[src/rtl/tdl_tdc_channel.sv]
// tdl_tdc_channel
//
// Tapped-delay-line TDC channel front end. A hit edge runs down a chain of
// N_TAPS buffer stages. Every tap is sampled on clk through a two-flop
// synchroniser. The resulting thermometer code is encoded into a fine time.
// The fine time is paired with a free-running coarse counter and offered as
// one timestamp over a valid/ready handshake. A new hit that arrives while the
// held timestamp is still waiting for acceptance is dropped and counted.
//
// Optional feature: define TDL_BUBBLE_FIX_EN to add a combinational
// 3-input majority filter in front of the fine encoder. The filter removes
// single-tap bubbles from the thermometer code. Event detection always uses
// the raw synchronised tap 0.
//
// Parameters:
//   N_TAPS    number of delay taps (>= 4)
//   COARSE_W  coarse counter width
//   MISS_W    missed-hit counter width
//   FINE_W    derived fine code width, $clog2(N_TAPS+1)
//
// Ports:
//   clk        sampling and system clock
//   rst        asynchronous active-high reset
//   enable     arms hit capture (only masks new events)
//   hit        asynchronous hit input into tap 0
//   test_en    selects test_taps instead of the delay chain outputs
//   test_taps  forced tap vector, bit 0 nearest hit
//   ts_valid   timestamp valid
//   ts_ready   consumer accepts the timestamp
//   ts_coarse  coarse stamp (counter value when the taps were sampled)
//   ts_fine    fine stamp, 0..N_TAPS
//   miss_cnt   saturating count of hits dropped under backpressure
//   busy       high while a timestamp is held

module tdl_tdc_channel #(
  parameter  int N_TAPS   = 32,
  parameter  int COARSE_W = 16,
  parameter  int MISS_W   = 8,
  localparam int FINE_W   = $clog2(N_TAPS + 1)
) (
  input  logic                clk,
  input  logic                rst,
  input  logic                enable,
  input  logic                hit,
  input  logic                test_en,
  input  logic [N_TAPS-1:0]   test_taps,
  output logic                ts_valid,
  input  logic                ts_ready,
  output logic [COARSE_W-1:0] ts_coarse,
  output logic [FINE_W-1:0]   ts_fine,
  output logic [MISS_W-1:0]   miss_cnt,
  output logic                busy
);

  localparam logic [0:0] IDLE = 1'b0;
  localparam logic [0:0] HOLD = 1'b1;

  logic [N_TAPS-1:0]   d;
  logic [N_TAPS-1:0]   t;
  logic [N_TAPS-1:0]   s1;
  logic [N_TAPS-1:0]   s2;
  logic [N_TAPS-1:0]   corr;
  logic                p;
  logic [COARSE_W-1:0] c;
  logic [COARSE_W-1:0] c1;
  logic [COARSE_W-1:0] c2;
  logic [0:0]          state;
  logic                ev;
  logic [FINE_W-1:0]   fine;

  // The delay chain. Each stage is its own generate scope with a keep
  // attribute, so synthesis cannot collapse the buffers. Collapsing them
  // would destroy the delay line.
  genvar gi;
  generate
    for (gi = 0; gi < N_TAPS; gi++) begin : g_chain
      (* keep = "true" *) logic tap;
      if (gi == 0) begin : g_first
        assign tap = hit;
      end else begin : g_next
        assign tap = g_chain[gi-1].tap;
      end
      assign d[gi] = tap;
    end
  endgenerate

  assign t = test_en ? test_taps : d;

  // Two-flop synchroniser on every tap. p keeps the previous synchronised
  // tap 0 so that a rising edge can be detected. The coarse counter has two
  // pipeline copies. The stamp therefore lines up with the cycle in which
  // the taps were first sampled.
  always_ff @(posedge clk or posedge rst) begin
    if (rst) begin
      s1 <= '0;
      s2 <= '0;
      p  <= 1'b0;
      c  <= '0;
      c1 <= '0;
      c2 <= '0;
    end else begin
      s1 <= t;
      s2 <= s1;
      p  <= s2[0];
      c  <= c + COARSE_W'(1);
      c1 <= c;
      c2 <= c1;
    end
  end

  assign ev = enable & s2[0] & ~p;

`ifdef TDL_BUBBLE_FIX_EN
  // Majority of each tap and its two neighbours. Below tap 0 the code is
  // treated as a 1 and beyond the last tap as a 0. A lone bubble inside the
  // run of ones is therefore filled, and a lone stray one past the edge is
  // removed.
  logic [N_TAPS+1:0] ext;
  assign ext = {1'b0, s2, 1'b1};

  always_comb begin
    corr = '0;
    for (int i = 0; i < N_TAPS; i++) begin
      corr[i] = (ext[i] & ext[i+1]) | (ext[i+1] & ext[i+2]) | (ext[i] & ext[i+2]);
    end
  end
`else
  assign corr = s2;
`endif

  // Fine encoder. It counts the unbroken run of ones starting at tap 0. Any
  // ones that appear after the first zero are ignored.
  always_comb begin
    logic run;
    fine = '0;
    run  = 1'b1;
    for (int i = 0; i < N_TAPS; i++) begin
      run = run & corr[i];
      if (run) begin
        fine = fine + FINE_W'(1);
      end
    end
  end

  // Capture FSM. In HOLD a new event is accepted only if the held stamp
  // leaves in the same cycle. Otherwise the held stamp stays frozen and the
  // new hit is counted as missed.
  always_ff @(posedge clk or posedge rst) begin
    if (rst) begin
      state     <= IDLE;
      ts_coarse <= '0;
      ts_fine   <= '0;
      miss_cnt  <= '0;
    end else begin
      case (state)
        IDLE: begin
          if (ev) begin
            ts_coarse <= c2;
            ts_fine   <= fine;
            state     <= HOLD;
          end
        end
        HOLD: begin
          if (ev && ts_ready) begin
            ts_coarse <= c2;
            ts_fine   <= fine;
          end else if (ev) begin
            if (miss_cnt != '1) begin
              miss_cnt <= miss_cnt + MISS_W'(1);
            end
          end else if (ts_ready) begin
            state <= IDLE;
          end
        end
        default: state <= IDLE;
      endcase
    end
  end

  assign ts_valid = (state == HOLD);
  assign busy     = (state == HOLD);

endmodule
[config.mk]
export PLATFORM = ihp-sg13g2
export DESIGN_NAME = tdl_tdc_channel
export DESIGN_NICKNAME = d
export VERILOG_FILES = /design/src/rtl/tdl_tdc_channel.sv
export SDC_FILE = /design/constraint.sdc
export NUM_CORES = 1
export LEC_CHECK = 0
export BUFFER_PORTS_ARGS = -buffer_cell sg13g2_buf_2
export CORE_MARGIN = 22
export CORE_UTILIZATION = 50
export CTS_BUF_LIST = sg13g2_buf_8
export DETAILED_ROUTE_END_ITERATION = 10
export PLACE_DENSITY = 0.76
export SYNTH_ARGS = -nofsm -noshare
export SYNTH_HDL_FRONTEND = slang
export SYNTH_SLANG_ARGS = --single-unit
[constraint.sdc]
create_clock -name clk -period 5.2 [get_ports clk]
set_clock_uncertainty 0.2 [all_clocks]
set_input_delay 0.52 -clock clk [delete_from_list [all_inputs] [get_ports clk]]
set_output_delay 0.52 -clock clk [all_outputs]
set_load 0.02 [all_outputs]
==> metrics.cfg, run 1 <==
[outcome]
status=finished, violations left
violations=negative hold slack, max-fanout violations

[timing]
tightestPinTransition_ns=0.437
fmax_mhz=543
fin_crit_sh_pct=35.4
setup_viol=0
drv_fanout=1
max_slew_margin_pct=82.6
finalCriticalPeriod_ns=1.84
holdWs_ns=-0.00441
hold_viol=5
rsz0062_at_grt=false
tns_ns=0
final_max_slew_viol_count=0

[power_and_ir_drop]
power.density_nw_per_um2=228
ir_worst_vdd_uv=3150
p_leak_uw=0.487

[critical_path]
required_ns=5.17
cp_common_cell=buf_1
crit_slowest_cell=nor2b_1
crit_family=buffers and inverters
path_max_fanout=8
crit_chain=buf_2 > nand3b_1 > nor2b_1 > buf_1 > buf_1 > mux2_1
max_stage_delay_ns=0.36
worst_setup_path_end_kind=flop
path_buf_inv=3
start_kind=input port
worstSetupPathType=in2reg
arrival_ns=1.81

[placement]
post_dp_cell_area_um2=10100
port_buffers=69
hpwl_mm=9.19
gp_congestion=0.518

[logic_synthesis]
synth_cells=354
post_synth.cell_area_avg_um2=26.4
syn_nets=392
syn_area_um2=9330
yosys_warnings=1

[grt]
overflow=0
grt_max_degree=17
grt_pass1_wl_mm=23.2
grt_pass1_vias=3373
antenna_found_initial=0
grt.metal2_usage_pct=16.7
use_metal4_pct=0
top_usage_layer=Metal2
groute.usage.overall_pct=6.23
use_metal3_pct=9.11

[clocking]
clock-sinks=144
ctsResizeCount=0
clkTransAtPathRegs_ns=0.02
postCtsSetupBuffers=0
root_buffer=buf_8
htree_levels=5
cts_buffer_depth=3
cts_tree=built
cts_buffers=49
insertion_delay_ns=0.30

[drt]
dr_wl_metal3_mm=5.85
drt-metal2-wl_mm=8.43
routed_wl_mm=14.6
vias=3185
wl_metal4_um=286
routedWlPerCell_um=26.7
first_pass_iters=4
ant_nets=0
drtIter0Drc=167
drc_errors=0
viasPerCell=5.83

[floorplan]
start_util_pct=51.7
core-area_um2=18000
rows=35
die-area_um2=32600
die_height_um=181
ioPinCount=70
n_tap_cell=0
fp.dieW_um=181

[layout]
fill_cells=768
final_area_um2=12000
regArea_um2=7050
final_nets=570
area_growth_pct=28.1
fin_util_pct=66.3
multi_input_area_um2=2130
final_cell_mix=dfrbpq_1 (144), buf_2 (69), buf_8 (49)
final_common_cell=dfrbpq_1
drive_gt1_share_pct=22.2
antenna-diode-count=0

[job]
max_cap_viol_count=0

[min_path]
min_path_type=reg2reg

==> cell type report <==
type | instances | share of cell area (%)
Sequential cell | 144 | 59.0
Clock inverter | 16 | 0.729
Timing Repair Buffer | 139 | 12.3
Clock buffer | 49 | 9.67
Multi-Input combinational cell | 187 | 17.8
Inverter | 11 | 0.501
==> worst reg2reg max path, stage delays in order, from the launching register on <==
cell      delay (ns)
dfrbpq_1        0.23
nand3b_1        0.20
nor2b_1         0.36
buf_1           0.25
buf_1           0.25
mux2_1          0.22
==> metal layers <==
layer / part of all wire, % / up-vias
Metal5: 0 / -
Metal1: - / 1713
Metal4: 2.0 / 0
Metal2: 58 / 1424
Metal3: 40 / 48
==> registers in the layout, summed over array words and instances (netlist names) <==
signal and flops:
c 16, p 1, c2 16, c1 16
s1 32, ts_coarse 16, miss_cnt 8, corr 32
ts_fine 6, busy 1
==> path summary, 6_finish.rpt <==
check                         from  slack, ns  cells after the start      endpoint
max in group asynchronous      rst       3.37                      7  ts_coarse[0]
max                         enable       3.36                      6  ts_coarse[5]
min                          c1[2]     -0.004                      0         c2[2]
min in group asynchronous      rst       0.30                      2        s1[24]
min reg2reg                  c1[2]     -0.004                      0         c2[2]
max reg2reg                corr[0]       3.37                      5  ts_coarse[5]
==> report_power, final <==
group,internal [µW],switching (µW),total [µW]
combinational,58.6,54.8,113
sequential,1550,23.2,1570
clock,697,350,1050
total,2300,428,2730
==> stage by stage <==
stage / cells / power, µW / setup slack (ns)
after detailed placement: 444 / 1680 / 3.03
after global placement: 444 / 1670 / 3.13
after CTS: 545 / 2740 / 3.35
after floorplan: 354 / 1640 / 1.82
final: 546 / 2730 / 3.36
after global routing: 546 / 2810 / 3.19
==> what timing repair did <==
| item | in CTS | in global routing |
|---|---|---|
| setup endpoints to repair | 0 | 0 |
| endpoints found under the hold margin | 36 | 1 |
| hold buffers | 36 | 1 |
No activity file was read; power rests on OpenSTA's default activity.
==> run 2, diff against run 1 <==
--- a/config.mk
+++ b/config.mk
@@ -5,6 +5,7 @@
 export SDC_FILE = /design/constraint.sdc
 export NUM_CORES = 1
 export LEC_CHECK = 0
+export ABC_AREA = 1
 export BUFFER_PORTS_ARGS = -buffer_cell sg13g2_buf_2
 export CORE_MARGIN = 22
 export CORE_UTILIZATION = 50
==> constraint.sdc (replaced) <==
create_clock -name clk -period 1.9 [get_ports clk]
set_clock_uncertainty 0.2 [all_clocks]
set_input_delay 0.19 -clock clk [delete_from_list [all_inputs] [get_ports clk]]
set_output_delay 0.19 -clock clk [all_outputs]
set_load 0.02 [all_outputs]
==> run 2 against run 1 <==
The flow finishes with violations (negative hold slack, max-fanout violations, negative setup slack). Hold slack lost 0.00054 ns. Final area grew 9.0%. Via count grew 16%. Routed wire length grew 10%.
==> metrics.cfg, run 2 <==
[outcome]
status=finished, violations left  ; unchanged
violations=negative hold slack, max-fanout violations, negative setup slack  ; was negative hold slack, max-fanout violations

[drt]
routedWlPerCell_um=23.7  ; was 26.7 µm
vias=3685  ; was 3185
drc_errors=0  ; unchanged
first_pass_iters=4  ; unchanged
routed_wl_mm=16.0  ; was 14.6 mm
viasPerCell=5.44  ; was 5.83
ant_nets=0  ; unchanged
drtIter0Drc=191  ; was 167

[critical_path]
required_ns=1.88  ; was 5.17 ns
crit_slowest_cell=dfrbpq_2  ; was nor2b_1
worst_setup_path_end_kind=flop  ; unchanged
worstSetupPathType=reg2reg  ; was in2reg
path_max_fanout=3  ; was 8
start_kind=flop  ; was input port
path_buf_inv=1  ; was 3
arrival_ns=2.11  ; was 1.81 ns
crit_chain=nand2_2 > nor2_2 > nand4_1 > nor3_2 > nand4_1 > nor3_2 > nand4_1 > nor3_2 > buf_2 > nand3_1 > nor2b_1 > nand2_1 > nand2_1 > nand2_1 > nand3_1 > nand2_1  ; was buf_2 > nand3b_1 > nor2b_1 > buf_1 > buf_1 > mux2_1
timing.rr.start=corr[0]  ; unchanged
cp_common_cell=nand2_1  ; was buf_1
max_stage_delay_ns=0.19  ; was 0.36 ns
crit_family=simple AND/OR/NAND/NOR gates  ; was buffers and inverters
critPathLaunch=corr[0]  ; was enable

[floorplan]
rows=35  ; unchanged
die-area_um2=32600  ; about the same
die_height_um=181  ; about the same
ioPinCount=70  ; unchanged
fp.dieW_um=181  ; about the same
n_tap_cell=0  ; unchanged
start_util_pct=51.8  ; was 51.7%
core-area_um2=18000  ; unchanged

[timing]
final_max_slew_viol_count=0  ; unchanged
rsz0062_at_grt=true  ; was false
finalWorstSetupSlack_ns=-0.238  ; was 3.36 ns
setup_viol=6  ; was 0
finalCriticalPeriod_ns=2.14
tightestPinTransition_ns=0.291  ; was 0.437 ns
drv_fanout=1  ; unchanged
fin_crit_sh_pct=113
hold_viol=4  ; was 5
max_slew_margin_pct=88.4  ; was 82.6%
fmax_mhz=468
holdWs_ns=-0.00496  ; was -0.00441 ns

[grt]
grt_pass1_vias=3814  ; was 3373
groute.usage.overall_pct=6.74  ; was 6.23%
antenna_found_initial=0  ; unchanged
grt_max_degree=17  ; unchanged
grt_pass1_wl_mm=25.5  ; was 23.2 mm
overflow=0  ; unchanged

[clocking]
clock-sinks=144  ; unchanged
clkTransAtPathRegs_ns=0.03  ; was 0.02 ns
insertion_delay_ns=0.30  ; about the same
htree_levels=5  ; unchanged
cts_buffers=49  ; unchanged
cts_tree=built  ; unchanged
cts_buffer_depth=3  ; unchanged
root_buffer=buf_8  ; unchanged

[power_and_ir_drop]
power.density_nw_per_um2=579  ; was 228 nW/µm²
p_leak_uw=0.445  ; was 0.487 µW
ir_worst_vdd_uv=8040  ; was 3150 µV

[min_path]
worstHoldStart=s1[21]  ; was c1[2]
min_path_type=reg2reg  ; unchanged

[logic_synthesis]
syn_area_um2=9340  ; was 9330 µm²
yosys_warnings=1  ; unchanged
syn_nets=436  ; was 392
post_synth.cell_area_avg_um2=23.5  ; was 26.4 µm²
synth_cells=398  ; was 354

[placement]
dpl.cell_count=517  ; was 444
hpwl_mm=9.76  ; was 9.19 mm
port_buffers=69  ; unchanged
pre_cts_ws_ns=-0.113  ; was 3.03 ns
gp_congestion=0.519  ; was 0.518

[job]
max_cap_viol_count=0  ; unchanged

[layout]
final_common_cell=dfrbpq_1  ; unchanged
final_cells=678  ; was 546
final_cell_mix=dfrbpq_1 (143), dlygate4sd3_1 (75), buf_1 (75)  ; was dfrbpq_1 (144), buf_2 (69), buf_8 (49)
fill_cells=680  ; was 768
antenna-diode-count=0  ; unchanged
drive_gt1_share_pct=21.8  ; was 22.2%
final_nets=702  ; was 570
area_growth_pct=39.5  ; was 28.1%

[run 2: what timing repair did]
item	4_1_cts	5_1_grt
setup buffers	19	6
pin swaps	7	8
hold endpoints to repair	71	0
endpoints found under the setup margin	8	9
gates cloned	0	0
gates resized for setup	10	8
hold buffers	75	0
[run 2: path summary, 6_finish.rpt]
kind                       cells after the start  slack, ns          end
setup / recovery                              16      -0.24   ts_fine[1]
min in group asynchronous                      3       0.04        c1[6]
hold reg to reg                                0     -0.005     corr[21]
max in group asynchronous                      5       0.91  miss_cnt[4]
hold / removal                                 0     -0.005     corr[21]
setup reg to reg                              16      -0.24   ts_fine[1]
[run 2: area by class of cell]
type / instances / area [µm²] / share of cell area (%)
clock buffers: 49 / 1160 / 8.87
clock inverters: 16 / 87.1 / 0.668
inverters: 58 / 321 / 2.46
multi-input cells: 187 / 1970 / 15.1
flip-flops and latches: 144 / 7060 / 54.1
repair buffers: 224 / 2450 / 18.8
[run 2: through the flow]
stage / area, µm² / utilization, % / setup TNS (ns) / total power [µW] / hold slack, ns
2_1_floorplan: 9340 / - / -1.51 / 4470 / -0.0164
3_3_place_gp: 10300 / 57.3 / -0.143 / 4590 / -0.0157
3_5_place_dp: 10300 / 57.3 / -0.662 / 4600 / -0.0158
4_1_cts: 13000 / 72.0 / -0.361 / 7550 / 0.000693
5_1_grt: 13000 / 72.3 / -2.28 / 7760 / 0.00221
6_report: 13000 / 72.3 / -1.23 / 7540 / -0.00496
[run 2: power by group]
group          switching (µW)  total (µW)  internal [µW]
combinational             184         386            202
clock                     962        2870           1910
sequential               50.8        4290           4240
total                    1200        7540           6350
[run 2: worst register-to-register path, stage by stage, from the launching register on]
cell	delay, ns
dfrbpq_2	0.19
nand2_2	0.06
nor2_2	0.07
nand4_1	0.16
nor3_2	0.12
nand4_1	0.18
nor3_2	0.13
nand4_1	0.18
nor3_2	0.12
buf_2	0.11
nand3_1	0.09
nor2b_1	0.11
nand2_1	0.09
nand2_1	0.05
nand2_1	0.05
nand3_1	0.05
nand2_1	0.05
[run 2: per-layer routing]
metal	up-vias	routed length (µm)	track usage [%]
Metal1	1937	-	-
Metal2	1639	8980	18.1
Metal3	109	6370	9.77
Metal4	0	691	0.0546
Metal5	-	0	0
